## src/rtl/interp_pkg.sv

```systemverilog
// Shared widths and FSM encoding for the interpolated symbol generator.
package interp_pkg;
  localparam int BASE_W  = 16;
  localparam int REG1    = 17;
  localparam int REG2    = 18;
  localparam int REG3    = 19;
  localparam int ACC_W   = 20;
  localparam int OUT_W   = 16;
  localparam int MAX_SYM = 7;
  localparam int CNT_W   = $clog2(MAX_SYM + 1);

  typedef enum logic [1:0] {
    IDLE = 2'd0,
    RUN  = 2'd1,
    DONE = 2'd2
  } state_t;
endpackage

```

## src/rtl/interp_symbol_gen_if.sv

```systemverilog
// Request inputs plus the valid/ready estimate stream toward the equalizer.
interface interp_symbol_gen_if;
  import interp_pkg::*;

  logic                     start;
  logic signed [BASE_W-1:0] base;
  logic signed [REG1-1:0]   reg_E;
  logic signed [REG2-1:0]   reg_2E;
  logic signed [REG3-1:0]   reg_5E;
  logic                     stride;
  logic [CNT_W-1:0]         n_sym;
  logic                     out_ready;
  logic                     out_valid;
  logic signed [OUT_W-1:0]  out_data;
  logic [CNT_W-1:0]         out_idx;
  logic                     busy;
  logic                     done;

  modport slave (
    input  start, base, reg_E, reg_2E, reg_5E, stride, n_sym, out_ready,
    output out_valid, out_data, out_idx, busy, done
  );

  modport master (
    output start, base, reg_E, reg_2E, reg_5E, stride, n_sym, out_ready,
    input  out_valid, out_data, out_idx, busy, done
  );
endinterface

```

## src/rtl/interp_sat.sv

```systemverilog
// Accumulator to output formatting: saturate when INTERP_SAT_EN is defined, wrap otherwise.
module interp_sat
  import interp_pkg::*;
(
  input  logic signed [ACC_W-1:0] acc_i,
  output logic signed [OUT_W-1:0] data_o
);
`ifdef INTERP_SAT_EN
  localparam logic signed [ACC_W-1:0] MAX_V = {{(ACC_W-OUT_W+1){1'b0}}, {(OUT_W-1){1'b1}}};
  localparam logic signed [ACC_W-1:0] MIN_V = {{(ACC_W-OUT_W+1){1'b1}}, {(OUT_W-1){1'b0}}};

  always_comb begin
    data_o = acc_i[OUT_W-1:0];
    if (acc_i > MAX_V)      data_o = MAX_V[OUT_W-1:0];
    else if (acc_i < MIN_V) data_o = MIN_V[OUT_W-1:0];
  end
`else
  // Upper bits are intentionally dropped in the wrapping build.
  logic unused_hi;
  assign unused_hi = ^acc_i[ACC_W-1:OUT_W];
  assign data_o    = acc_i[OUT_W-1:0];
`endif
endmodule

```

## src/rtl/interp_symbol_gen.sv

```systemverilog
// Per-slot linear interpolation of the channel estimate anchored at pilot symbol 5.
// Output formatting depends on INTERP_SAT_EN (see interp_sat).
module interp_symbol_gen
  import interp_pkg::*;
(
  input  logic clk,
  input  logic rst,
  interp_symbol_gen_if.slave bus
);
  state_t                  state_q;
  logic signed [ACC_W-1:0] acc_q, step_q;
  logic [CNT_W-1:0]        cnt_q, n_lat_q;
  logic                    out_valid_q, busy_q, done_q;
  logic signed [OUT_W-1:0] out_data_q;
  logic [CNT_W-1:0]        out_idx_q;

  logic signed [ACC_W-1:0] acc_init_d, step_init_d, acc_next_d, fmt_in;
  logic signed [OUT_W-1:0] data_d;
  logic                    fire, last;

  // First sample is base - 5E, so the k=5 sample lands back on the pilot.
  assign acc_init_d  = ACC_W'(bus.base) - ACC_W'(bus.reg_5E);
  assign step_init_d = bus.stride ? ACC_W'(bus.reg_2E) : ACC_W'(bus.reg_E);
  assign acc_next_d  = acc_q + step_q;
  assign fmt_in      = (state_q == IDLE) ? acc_init_d : acc_next_d;

  assign fire = out_valid_q & bus.out_ready;
  assign last = (cnt_q == n_lat_q - CNT_W'(1));

  interp_sat u_sat (
    .acc_i  (fmt_in),
    .data_o (data_d)
  );

  always_ff @(posedge clk or negedge rst) begin
    if (!rst) begin
      state_q     <= IDLE;
      acc_q       <= '0;
      step_q      <= '0;
      cnt_q       <= '0;
      n_lat_q     <= '0;
      out_valid_q <= 1'b0;
      out_data_q  <= '0;
      out_idx_q   <= '0;
      busy_q      <= 1'b0;
      done_q      <= 1'b0;
    end else begin
      unique case (state_q)
        IDLE: begin
          if (bus.start && bus.n_sym != '0) begin
            acc_q       <= acc_init_d;
            step_q      <= step_init_d;
            n_lat_q     <= bus.n_sym;
            cnt_q       <= '0;
            out_valid_q <= 1'b1;
            out_data_q  <= data_d;
            out_idx_q   <= '0;
            busy_q      <= 1'b1;
            state_q     <= RUN;
          end
        end
        RUN: begin
          if (fire) begin
            if (last) begin
              out_valid_q <= 1'b0;
              done_q      <= 1'b1;
              state_q     <= DONE;
            end else begin
              acc_q      <= acc_next_d;
              cnt_q      <= cnt_q + CNT_W'(1);
              out_data_q <= data_d;
              out_idx_q  <= cnt_q + CNT_W'(1);
            end
          end
        end
        DONE: begin
          done_q  <= 1'b0;
          busy_q  <= 1'b0;
          state_q <= IDLE;
        end
        default: state_q <= IDLE;
      endcase
    end
  end

  assign bus.out_valid = out_valid_q;
  assign bus.out_data  = out_data_q;
  assign bus.out_idx   = out_idx_q;
  assign bus.busy      = busy_q;
  assign bus.done      = done_q;
endmodule

```

## src/flat_wrapper.sv

```systemverilog
// flat-port wrapper written by rule: the top's interface ports become plain ports
module interp_symbol_gen_flat import interp_pkg::*;
  (clk, rst, bus_start, bus_base, bus_reg_E, bus_reg_2E, bus_reg_5E, bus_stride, bus_n_sym, bus_out_ready, bus_out_valid, bus_out_data, bus_out_idx, bus_busy, bus_done);
  interp_symbol_gen_if bus_i ();
  input  logic clk;
  input  logic rst;
  input wire logic [$bits(bus_i.start)-1:0] bus_start;
  input wire logic [$bits(bus_i.base)-1:0] bus_base;
  input wire logic [$bits(bus_i.reg_E)-1:0] bus_reg_E;
  input wire logic [$bits(bus_i.reg_2E)-1:0] bus_reg_2E;
  input wire logic [$bits(bus_i.reg_5E)-1:0] bus_reg_5E;
  input wire logic [$bits(bus_i.stride)-1:0] bus_stride;
  input wire logic [$bits(bus_i.n_sym)-1:0] bus_n_sym;
  input wire logic [$bits(bus_i.out_ready)-1:0] bus_out_ready;
  output wire logic [$bits(bus_i.out_valid)-1:0] bus_out_valid;
  output wire logic [$bits(bus_i.out_data)-1:0] bus_out_data;
  output wire logic [$bits(bus_i.out_idx)-1:0] bus_out_idx;
  output wire logic [$bits(bus_i.busy)-1:0] bus_busy;
  output wire logic [$bits(bus_i.done)-1:0] bus_done;
  assign bus_i.start = bus_start;
  assign bus_i.base = bus_base;
  assign bus_i.reg_E = bus_reg_E;
  assign bus_i.reg_2E = bus_reg_2E;
  assign bus_i.reg_5E = bus_reg_5E;
  assign bus_i.stride = bus_stride;
  assign bus_i.n_sym = bus_n_sym;
  assign bus_i.out_ready = bus_out_ready;
  assign bus_out_valid = bus_i.out_valid;
  assign bus_out_data = bus_i.out_data;
  assign bus_out_idx = bus_i.out_idx;
  assign bus_busy = bus_i.busy;
  assign bus_done = bus_i.done;
  interp_symbol_gen u_core (.clk(clk), .rst(rst), .bus(bus_i));
endmodule
```

## config.mk

```make
export PLATFORM = ihp-sg13g2
export DESIGN_NAME = interp_symbol_gen_flat
export DESIGN_NICKNAME = d
export VERILOG_FILES = /design/src/rtl/interp_pkg.sv /design/src/rtl/interp_symbol_gen_if.sv /design/src/rtl/interp_sat.sv /design/src/rtl/interp_symbol_gen.sv /design/src/flat_wrapper.sv
export SDC_FILE = /design/constraint.sdc
export NUM_CORES = 1
export LEC_CHECK = 0
export BUFFER_PORTS_ARGS = -buffer_cell sg13g2_buf_2
export CAP_MARGIN = 20
export CORE_UTILIZATION = 50
export DETAILED_ROUTE_END_ITERATION = 8
export PLACE_DENSITY = 0.78
export SLEW_MARGIN = 40
export SYNTH_ARGS = -nofsm -noshare
export SYNTH_HDL_FRONTEND = slang
export SYNTH_SLANG_ARGS = --single-unit
```

## constraint.sdc

```tcl
create_clock -name clk -period 2.3 [get_ports clk]
set_input_delay 0.115 -clock clk [delete_from_list [all_inputs] [get_ports clk]]
set_output_delay 0.115 -clock clk [all_outputs]
set_load 0.02 [all_outputs]
```

Word level (Yosys, flattened, before mapping)
Cells that the tools add are included.
{"block": "word_totals", "input_bits": 78, "wordCells": 59, "output_inout_bits": 22, "ff_bits": 67}
{"block": "classes", "n_eq_ne": 7, "mux": 26, "bitwise_logic": 1, "addsub": 4, "reduce_logical": 12}
{"operator": "$mux 20", "count": 4}
{"operator": "$mux 16", "count": 4}
{"operator": "$pmux 20 s2", "count": 1}
{"operator": "$pmux 16 s2", "count": 1}
{"operator": "$add 20x20->20", "count": 1}
{"operator": "$sub 16x19->20", "count": 1}
{"operator": "$mux 3", "count": 3}
{"operator": "$reduce_and 4->1", "count": 2}
{"operator": "$mux 2", "count": 3}
{"operator": "$pmux 1 s2", "count": 3}
{"operator": "$pmux 3 s2", "count": 1}
{"operator": "$reduce_and 3->1", "count": 2}
{"operator": "$reduce_bool 2->1", "count": 3}
{"operator": "$mux 1", "count": 5}
{"operator": "$ne 2x1->1 const B", "count": 2}
{"operator": "$ne 2x2->1 const B", "count": 2}
{"operator": "$pmux 2 s2", "count": 1}
{"operator": "$reduce_and 2->1", "count": 2}
{"operator": "$add 3x1->3 const B", "count": 1}
{"operator": "$eq 3x3->1", "count": 1}
{"operator": "$reduce_bool 3->1", "count": 1}
{"operator": "$sub 3x1->3 const B", "count": 1}
{"operator": "$eq 2x1->1 const B", "count": 1}
{"operator": "$eq 2x2->1 const B", "count": 1}
{"operator": "other kinds (3)", "count": 3}

Logic depth before layout (Yosys ltp)
Gate-level depths: netlist of the first run.
{"block": "logic_depth", "depth_word": 5, "ltp_mapped": 11, "depth_no_buf": 9}

Hierarchy
From an unflattened synthesis of the first run, not the netlist that was laid out.
{"block": "hier_totals", "hier_cells": 704, "hier_area_um2": 9526.8}
{"mod": "interp_symbol_gen", "seq_area_each_um2": 3184.3, "cells_per_inst": 688, "n_inst": 1, "area_each_um2": 9410.7}
{"mod": "interp_sat", "seq_area_each_um2": 0.0, "cells_per_inst": 16, "n_inst": 1, "area_each_um2": 116.1}

Worst setup path after synthesis of the first run
No wires, ideal clock.
{"block": "synth_timing", "path_type": "reg2reg", "startpoint": "register, netlist name u_core.cnt_q[2]", "endpoint": "register u_core.step_q[10]", "t_arrival_ns": 1.513, "slack_ns": 0.660, "t_required_ns": 2.172, "n_path_buf": 3, "stages_incl_launch_ff": 12, "setup_time_ns": 0.128, "period_less_slack_ns": 1.640, "cell_sequence": "dfrbpq_1 > xor2_1 > mux2_1 > a22oi_1 > nand4_1 > a21o_1 > buf_4 > nor2_1 > buf_2 > buf_2 > nand2_1 > o21ai_1"}
{"element": "to (signal assigned)", "line": "interp_symbol_gen.sv:52", "text": "step_q <= step_init_d;"}
{"element": "to (decl)", "line": "interp_symbol_gen.sv:11", "text": "logic signed [ACC_W-1:0] acc_q, step_q;"}

Final worst setup path of the first run
{"block": "layout_timing", "startpoint": "register u_core.step_q[0]", "endpoint": "register u_core.out_data_q[15], in the netlist u_core.bus.out_data[15]"}
{"block": "layout_between", "elab_chain_len": 5, "word_cells_on_any_way": 6, "cone_classes": "add/sub: 1; mux: 5"}
{"element": "$add 20x20->20 *", "line": "interp_symbol_gen.sv:24", "text": "assign acc_next_d = acc_q + step_q;"}
{"element": "$mux 16 *", "line": "interp_symbol_gen.sv:25", "text": "assign fmt_in = (state_q == IDLE) ? acc_init_d : acc_next_d;"}
{"element": "$mux 16", "line": "interp_symbol_gen.sv:64", "text": "if (last) begin"}
{"element": "$mux 16", "line": "interp_symbol_gen.sv:63", "text": "if (fire) begin"}
{"element": "$pmux 16 s2 *", "line": "interp_symbol_gen.sv:48", "text": "unique case (state_q)"}
{"element": "to (signal assigned)", "line": "interp_symbol_gen.sv:56", "text": "out_data_q <= data_d;"}
{"element": "to (signal assigned)", "line": "interp_symbol_gen.sv:71", "text": "out_data_q <= data_d;"}
{"element": "to (decl)", "line": "interp_symbol_gen.sv:14", "text": "logic signed [OUT_W-1:0] out_data_q;"}
Every way passes the cells marked *; elsewhere a longest branch is shown, timed or not. The select of a mux whose other input is x is not followed.
A chain may end at the register's enable or synchronous reset.

==> metrics.cfg, run 1 <==
[drt]
first_pass_iters=4
wl_um=16160
drc=0
vias=4283
vias_per_cell=6.198
ant_nets=0
drtIter0Drc=311
wl_per_cell_um=23.38

[power]
p_per_area_nw_per_um2=654.0
leakagePower_nw=459.6
vdd.ir_drop.worst_uv=8036

[timing]
maxSlewViolCount=0
layout_min_cycle_time_ns=1.953
drv_fanout=1
tightest_slew_ns=0.4249
fmax_mhz=512.0
setup_viol_count_final=0
finalSetupTns_ns=0
slew_headroom_pct=83.05
period_share_pct=84.92
rsz0062_at_grt=no
worst_clock_skew_ns=0.002554
hold_violations=0

[yosys]
synth_top_area_share_pct=36.02
synth.top_cells.by_count=a21oi_1 (62), dfrbpq_1 (59), nor2_1 (49)
avgSynthCellArea_um2=14.10
ys_ff_latch=59
synth_most_common_cell=a21oi_1
syn-cell-area_um2=8025
yosysSeqAreaShare_pct=36.02
synth_cells=569
synth_ff_type=dfrbpq_1
syn_nets=647
synth-warning-count=1
synth_top_area_cell=dfrbpq_1
synth_area_leaders=dfrbpq_1 (36%), a21oi_1 (7.0%), xnor2_1 (6.7%)
ys_types=34

[setup_path]
cp_top_family=simple AND/OR/NAND/NOR gates
cp_max_fo=6
cp-endpoint=u_core.bus.out_data[15]
max_stage_delay_ns=0.28
path_common_cell=a21o_1
cpMaxStageDelayCell=a221oi_1
cp-end-kind=flip-flop
crit_arrival_ns=2.15
rr_endpoint=u_core.bus.out_data[15]
startpoint=u_core.step_q[0]
cp_num_cells=9
reg2reg_depth=9
crit_path_start_kind=flip-flop
crit_buf_inv=0
cp_cell_sequence=nand3_1 > a21o_1 > a221oi_1 > or3_1 > a21oi_2 > or4_1 > a21o_1 > nor4_2 > a21oi_1
reg2reg_from=u_core.step_q[0]
rrSetupSlack_ns=0.35
crit_type=flip-flop to flip-flop
required_ns=2.50

[global_route]
grt_util_all_layers_pct=8.400
grt_overflow=0
grt_max_degree=17
antenna_found_initial=0
grt_pass1_vias=4267
grt_pass1_wl_um=26000

[floorplanning]
die_w_um=161.7
io-pin-count=100
core_area_um2=15750
die_y_um=161.7
dieArea_um2=26140
nWellTaps=0
fp-row-count=33
initial_utilization_pct=50.96

[clocking]
clkLatencyLatePin_ns=0.33
htreeDepth=4
cts_sinks=59
cts_resized=0
root_buffer=buf_4
clk_pin_slew_worst_paths_ns=0.03
numCtsBuffers=17
cts_buffer_depth=2
tritoncts=built

[cells_and_area]
seqCellArea_um2=2890
antenna_cells=0
num-fill-cells=863
drive_above_1_share_pct=17.66
area_growth_pct=15.44
multi_input_area_um2=4525
final_nets=766
fin_util_pct=58.83

[status]
status=finished, violations left
violations=fanout limit

[placement]
dp_hpwl_um=13230
io_buffers=93
gp_congestion=0.5015

[min_path]
hold_depth=3
hold_path_class=input port to flip-flop

[job]
cap_violations=0

layout make-up:
| cell class | count | share of cell area [%] |
|---|---|---|
| Multi-Input combinational cell | 438 | 48.84 |
| Clock buffer | 17 | 4.230 |
| Inverter | 36 | 2.115 |
| Timing Repair Buffer | 136 | 13.32 |
| Clock inverter | 5 | 0.2938 |
| Sequential cell | 59 | 31.20 |
metrics by stage:
step | setup WS, ns | power [W] | cells | cell area (um^2) | hold WS [ns]
after floorplan | 0.6596 | 0.004630 | 569 | 8025 | 0.2120
after global placement | 0.4113 | 0.005084 | 661 | 8715 | 0.2763
after detailed placement | 0.3529 | 0.005225 | 661 | 8715 | 0.2828
after CTS | 0.3370 | 0.006071 | 686 | 9183 | 0.0006484
after global routing | 0.1503 | 0.006475 | 691 | 9264 | 0.0005543
final | 0.3468 | 0.006059 | 691 | 9264 | 0.01329
sequential cells by signal, indices dropped and copies added (netlist names):
| name | cells |
|---|---|
| u_core.acc_q | 16 |
| u_core.bus.out_data | 16 |
| u_core.n_lat_q | 3 |
| u_core.state_q | 2 |
| u_core.bus.out_valid | 1 |
| u_core.bus.done | 1 |
| u_core.step_q | 16 |
| u_core.bus.busy | 1 |
| u_core.cnt_q | 3 |
cells by family after synthesis:
| logic type | count (synthesis) | synth area share [%] |
|---|---|---|
| and+or+nand+nor | 228 | 25.41 |
| buffers and inverters | 72 | 7.597 |
| muxes | 19 | 4.296 |
| AOI/OAI and AO/OA | 145 | 18.35 |
| xor gates and xnor gates | 46 | 8.321 |
| DFF | 59 | 36.02 |
power by group:
group	switching [W]	internal (W)
sequential	0.000344	0.00213
combinational	0.00151	0.00125
clock	0.000296	0.000529
worst min path at each step:
| stage | from | end |
|---|---|---|
| floorplan | rst | u_core.acc_q[0] |
| global placement | u_core.bus.out_data[3] | u_core.bus.out_data[3] |
| detailed placement | u_core.bus.busy | u_core.bus.busy |
| CTS | bus_reg_2E[12] | u_core.step_q[12] |
| global route | bus_reg_2E[9] | u_core.step_q[9] |
| finish | bus_reg_2E[3] | u_core.step_q[3] |
worst register-to-register path: stages, from the launching register on:
cell      delay, ns
dfrbpq_1       0.24
nand3_1        0.13
a21o_1         0.16
a221oi_1       0.28
or3_1          0.25
a21oi_2        0.11
or4_1          0.22
a21o_1         0.15
nor4_2         0.22
a21oi_1        0.06
timing repair:
action                    in CTS  in global routing
setup buffers                  0                  0
hold buffers                   3                  5
hold endpoints to repair       3                  5
placed cells by master (no fill, tap or decap), drive strengths merged:
cell         instances
nor4                 5
nor2b               26
dfrbpq              59
xnor2               37
a22oi               10
or2                  5
nand3b               4
xor2                 9
nand2b              20
a221oi              14
and3                 1
nor3                20
inv                 41
or3                  7
mux2                19
dlygate4sd3          8
a21o                16
or4                  3
o21ai               42
nand2               45
and4                 5
nand4               10
nand3               17
nor2                49
buf                145
a21oi               63
and2                11
metal layers:
layer	global-route usage (%)	up-vias	routed length, um
Metal5	0	-	0
Metal4	0.2084	0	782
Metal3	11.85	137	6281
Metal2	22.87	1903	9094
Metal1	-	2243	-
Note: power is estimated with default switching activity, not from simulation.
==> run 2, diff against run 1 <==
- ABC_AREA: not set -> 1
- PLACE_DENSITY: 0.78 -> 0.83
- clock period: 2.3 -> 1.57 ns (I/O delays scaled with it)
==> run 2 against run 1 <==
  * The flow finishes with violations (fanout limit, setup timing)
  * Final area shrank 3.7%
  * Worst hold slack lost 0.0038 ns
  * Area after synthesis shrank 17%
  * Maximum frequency grew 2.3%
  * Largest cell class unchanged
  * Worst setup slack lost 0.69 ns
  * Wire length shrank 6.1%
  * Sequential share of layout area grew 1.3 points
  * Non-clock buffer count grew 68
  * Clock skew grew 0.0047 ns
  * Count of clock-buffer cells in the layout grew 10
  * Via count shrank 8.7%
  * Utilization grew 9.7 points
==> metrics.cfg, run 2 <==
[status]
status=finished, violations left
violations=fanout limit, setup timing

[power]
combPwrFrac_pct=44.8
vdd.ir_drop.worst_uv=20860
leakagePower_nw=324.4
p_switching_w=0.002986
p_sw_share_pct=34.59
p_clk_share_pct=15.2
p_per_area_nw_per_um2=967.5
seqPwrFrac_pct=40.0
p_int_w=0.005645

[global_route]
grt_max_degree=17
grt_pass1_vias=3841
grt_util_all_layers_pct=9.041
grt_overflow=0
grt_pass1_wl_um=23240
antenna_found_initial=0

[drt]
vias_per_cell=5.501
wl_um=15170
first_pass_iters=4
wl_per_cell_um=21.34
wl_metal3_um=6066
drc=0
top_layer=Metal5
vias=3911
drtIter0Drc=326
ant_nets=0
wl_metal2_um=8160
wl_metal4_um=933

[yosys]
synth_top_area_share_pct=43.42
synth_area_leaders=dfrbpq_1 (43%), o21ai_1 (9.1%), nand2_1 (8.0%)
synth-warning-count=1
yosysSeqAreaShare_pct=43.42
ys_types=25
synth_top_area_cell=dfrbpq_1
synth_most_common_cell=nand2_1
synth.top_cells.by_count=nand2_1 (73), o21ai_1 (67), inv_1 (63)
syn_nets=568
avgSynthCellArea_um2=13.59
ys_ff_latch=59
syn-cell-area_um2=6657
synth_ff_type=dfrbpq_1
synth_cells=490

[setup_path]
required_ns=1.79
cp_max_fo=3
crit_path_start_kind=flip-flop
cp-end-kind=flip-flop
crit_type=flip-flop to flip-flop
crit_arrival_ns=2.13

[floorplanning]
die_y_um=150.4
nWellTaps=0
io-pin-count=100
die_w_um=150.4
initial_utilization_pct=51.17
fp-row-count=30
core_area_um2=13010
dieArea_um2=22620

[placement]
dp_hpwl_um=11280
io_buffers=93
dp_slack_ns=-0.3004
gp_congestion=0.5218

[cells_and_area]
drive_above_1_share_pct=21.10
mostFrequentLayoutCells=buf_2 (100), buf_1 (95), inv_1 (68), nand2_1 (68), o21ai_1 (67)
multi_input_area_um2=3329
mostFrequentLayoutCell=buf_2
seqCellArea_um2=2898
final_nets=776
num-fill-cells=623
antenna_cells=0
area_growth_pct=34.01

[timing]
finalWorstSetupSlack_ns=-0.3396
setup_viol_count_final=14
tightest_slew_ns=0.2315
period_share_pct=121.6
maxSlewViolCount=0
hold_violations=0
drv_fanout=1
layout_min_cycle_time_ns=1.910
rsz0062_at_grt=yes
slew_headroom_pct=90.77
worst_clock_skew_ns=0.007299
finalSetupTns_ns=-3.995
fmax_mhz=523.7

[clocking]
cts_buffer_depth=2
cts_sinks=59
clk_pin_slew_worst_paths_ns=0.04
root_buffer=buf_4
tritoncts=built
htreeDepth=4
clkLatencyLatePin_ns=0.33
numCtsBuffers=17

[job]
cap_violations=0

[min_path]
hold_path_class=input port to asynchronous set/reset pin

run 2: kinds of logic (layout without fill, tap and decap cells):
group / Yosys count / count (layout) / share of synthesized area [%]
AO/OA/AOI/OAI: 113 / 113 / 15.64
XOR/XNOR: 42 / 42 / 9.158
buffers and inverters: 80 / 301 / 7.087
flip-flops: 59 / 59 / 43.42
multiplexers: 2 / 2 / 0.5451
AND/OR/NAND/NOR: 194 / 194 / 24.15
run 2: timing repair:
item / CTS / global route
gates resized for setup: 4 / 12
hold buffers: 18 / 0
endpoints found under the hold margin: 18 / 0
pin swaps: 5 / 6
setup endpoints to repair: 10 / 26
setup buffers: 22 / 3
run 2: final cells by class:
| class | count | share of cell area [%] |
|---|---|---|
| repair buffers | 204 | 20.64 |
| multi-input cells | 351 | 37.32 |
| clock inverters | 5 | 0.3051 |
| flip-flops and latches | 59 | 32.48 |
| inverters | 65 | 4.047 |
| clock buffers | 27 | 5.206 |
run 2: final timing paths:
check | startpoint | to | slack, ns | depth (start not counted)
setup / recovery | u_core.step_q[1] | u_core.bus.out_data[14] | -0.34 | 23
hold / removal | rst | u_core.bus.out_data[1] | 0.01 | 1
setup reg to reg | u_core.step_q[1] | u_core.bus.out_data[14] | -0.34 | 23
hold reg to reg | u_core.bus.out_data[15] | u_core.bus.out_data[15] | 0.29 | 2
max in group asynchronous | rst | u_core.n_lat_q[1] | 1.04 | 3
min in group clk | bus_reg_2E[8] | u_core.step_q[8] | 0.01 | 4
run 2: worst max-delay path, stage by stage (launching register included):
cell and delay (ns):
dfrbpq_2 0.19, nor2_2 0.04, o21ai_1 0.13, nand2_1 0.10
nand2_2 0.05, nand2_2 0.05, nand2_2 0.04, nand2_2 0.05
nand3_1 0.05, nand3_1 0.09, nand2b_1 0.07, nand3_1 0.11
nand2_2 0.06, nand2_2 0.05, nand2_2 0.04, nand3_1 0.13
nand2_1 0.09, nand2b_1 0.07, nand3_1 0.06, nand2_1 0.06
nand2_1 0.04, nand3_1 0.11, nand2_2 0.07, nand2_1 0.04
run 2: power by group through the flow:
stage	Clock, W	Combinational [W]	Sequential [W]
finish	0.00132	0.00387	0.00345
global route	0.00140	0.00430	0.00351
CTS	0.00133	0.00366	0.00345
detailed placement	0	0.00339	0.00346
global placement	0	0.00325	0.00343
floorplan	0	0.00216	0.00353
run 2: per-layer routing:
metal	GRT usage, %	vias to the layer above
Metal1	-	2042
Metal2	24.52	1692
Metal3	12.69	175
Metal4	0.3465	2
Metal5	0	-
run 2: through the flow:
stage	hold slack, ns	cells	power, W	utilization, %	area [um^2]
2_1_floorplan	0.1755	490	0.005693	-	6668
3_5_place_dp	0.2539	644	0.006852	61.16	7956
6_report	0.009533	711	0.008631	68.58	8921
3_3_place_gp	0.2523	644	0.006677	61.16	7956
4_1_cts	0.0005441	714	0.008430	68.42	8901
5_1_grt	-0.003208	711	0.009210	68.58	8921
==> run 3, diff against run 2 <==
- PLACE_DENSITY: 0.83 -> 0.8
- clock period: 1.57 -> 2.5 ns (I/O delays scaled with it)
==> run 3 against run 2 <==
  * The run ends with fanout limit unresolved
  * Combinational power shrank 49%
  * Count of clock-buffer cells in the layout is 10 lower
  * First-iteration DRC count down 45%
  * Worst setup slack improved by 0.82 ns
  * Via count fell by 13%
  * Clock skew decreased by 0.0037 ns
  * Critical path type unchanged
  * Largest cell class unchanged
==> metrics.cfg, run 3 (synthesis results as in run 2) <==
[timing]
drv_fanout=1
hold_violations=0
fmax_mhz=494.9
worst_hold_slack_ns=0.01978
setup_viol_count_final=0
worst_clock_skew_ns=0.003629
layout_min_cycle_time_ns=2.021
rsz0062_at_grt=no
period_share_pct=80.82
finalSetupTns_ns=0
tightest_slew_ns=0.3183
slew_headroom_pct=87.30
maxSlewViolCount=0

[clocking]
clk_pin_slew_worst_paths_ns=0.03
cts_buffer_depth=2
tritoncts=built
root_buffer=buf_4
numCtsBuffers=17
cts_sinks=59
clkLatencyLatePin_ns=0.33
htreeDepth=4

[global_route]
grt_overflow=0
grt_max_degree=17
grt_util_all_layers_pct=7.980
antenna_found_initial=0
grt_pass1_vias=3461
grt_pass1_wl_um=20560

[setup_path]
rr_endpoint=u_core.acc_q[15]
crit_arrival_ns=2.23
cp_max_fo=3
reg2reg_depth=23
reg2reg_from=u_core.acc_q[0]
cp-end-kind=flip-flop
crit_path_start_kind=flip-flop
required_ns=2.71
crit_type=flip-flop to flip-flop
rrSetupSlack_ns=0.48

[power]
p_per_area_nw_per_um2=606.9
leakagePower_nw=350.8
vdd.ir_drop.worst_uv=5806
p_total_w=0.004905

[status]
violations=fanout limit
status=finished, violations left

[floorplanning]
core_area_um2=13010
nWellTaps=0
die_w_um=150.4
fp-row-count=30
io-pin-count=100
die_y_um=150.4
dieArea_um2=22620
initial_utilization_pct=51.17

[cells_and_area]
multi_input_area_um2=3295
drive_above_1_share_pct=21.06
seqCellArea_um2=2890
antenna_cells=0
area_growth_pct=21.40
num-fill-cells=724
final_nets=697
mostFrequentLayoutCell=buf_2
mostFrequentLayoutCells=buf_2 (95), nand2_1 (73), inv_1 (68)

[drt]
wl_um=13110
vias=3390
wl_metal4_um=296
wl_metal2_um=7030
ant_nets=0
wl_metal3_um=5782
vias_per_cell=5.450
drtIter0Drc=178
drc=0
wl_per_cell_um=21.07
first_pass_iters=4

[min_path]
worstHoldStart=bus_reg_E[15]
whs_endpoint=u_core.step_q[15]
hold_depth=3
hold_path_class=input port to flip-flop

[placement]
io_buffers=93
gp_congestion=0.5209
dp_hpwl_um=10470

[job]
cap_violations=0

==> run 3: where the power goes <==
part	internal (W)	switching (W)
logic	0.000798	0.00119
clock network	0.000487	0.000270
registers	0.00196	0.000206
total	0.00324	0.00166
==> run 3: worst max-delay path, cell delays in order, from the launching register on <==
cell and delay [ns]:
dfrbpq_1 0.21, nand2_2 0.08, o21ai_1 0.15, nand2_1 0.07, nand2_1 0.07, nand2_1 0.07, nand2_2 0.05, nand2_2 0.05
nand3_1 0.05, nand3_1 0.08, nand2b_1 0.07, nand3_1 0.12, nand2_2 0.07, nand2_2 0.06, nand2_2 0.04, nand3_1 0.13
nand2b_2 0.06, nand3_1 0.10, nand2_1 0.07, nand2_1 0.06, nand2_1 0.04, nand3_1 0.07, nand3_1 0.07, nand2_1 0.06
==> run 3: repair_timing <==
action	CTS	global route
resized for setup	0	0
hold buffers	4	0
setup buffers	0	0
hold endpoints to repair	4	0
setup endpoints to repair	0	0
==> run 3: worst max-delay path by stage <==
stage / from / to
global placement: bus_reg_5E[0] / u_core.acc_q[14]
global route: u_core.step_q[0] / u_core.acc_q[15]
finish: u_core.acc_q[0] / u_core.acc_q[15]
floorplan: u_core.acc_q[0] / u_core.acc_q[14]
CTS: u_core.acc_q[0] / u_core.acc_q[15]
detailed placement: bus_reg_5E[0] / u_core.acc_q[15]
==> run 3: per-layer routing <==
layer	track usage (%)	part of all wire, %
Metal5	0	0
Metal4	0	2.3
Metal3	12.88	44
Metal2	19.79	54
==> run 3: final cells by class <==
type                    instances  area share [%]
inverters                      65           4.468
flip-flops and latches         59           35.77
clock inverters                 5          0.3368
clock buffers                  17           4.850
multi-input cells             351           40.77
repair buffers                125           13.81
==> run 3: metrics by stage <==
step / utilization [%] / setup slack, ns / instance area, um^2 / cells
floorplan: - / 0.7895 / 6657 / 490
global placement: 58.40 / 0.5563 / 7597 / 596
detailed placement: 58.40 / 0.5002 / 7597 / 596
CTS: 62.12 / 0.4947 / 8081 / 622
global route: 62.12 / 0.2520 / 8081 / 622
finish: 62.12 / 0.4795 / 8081 / 622
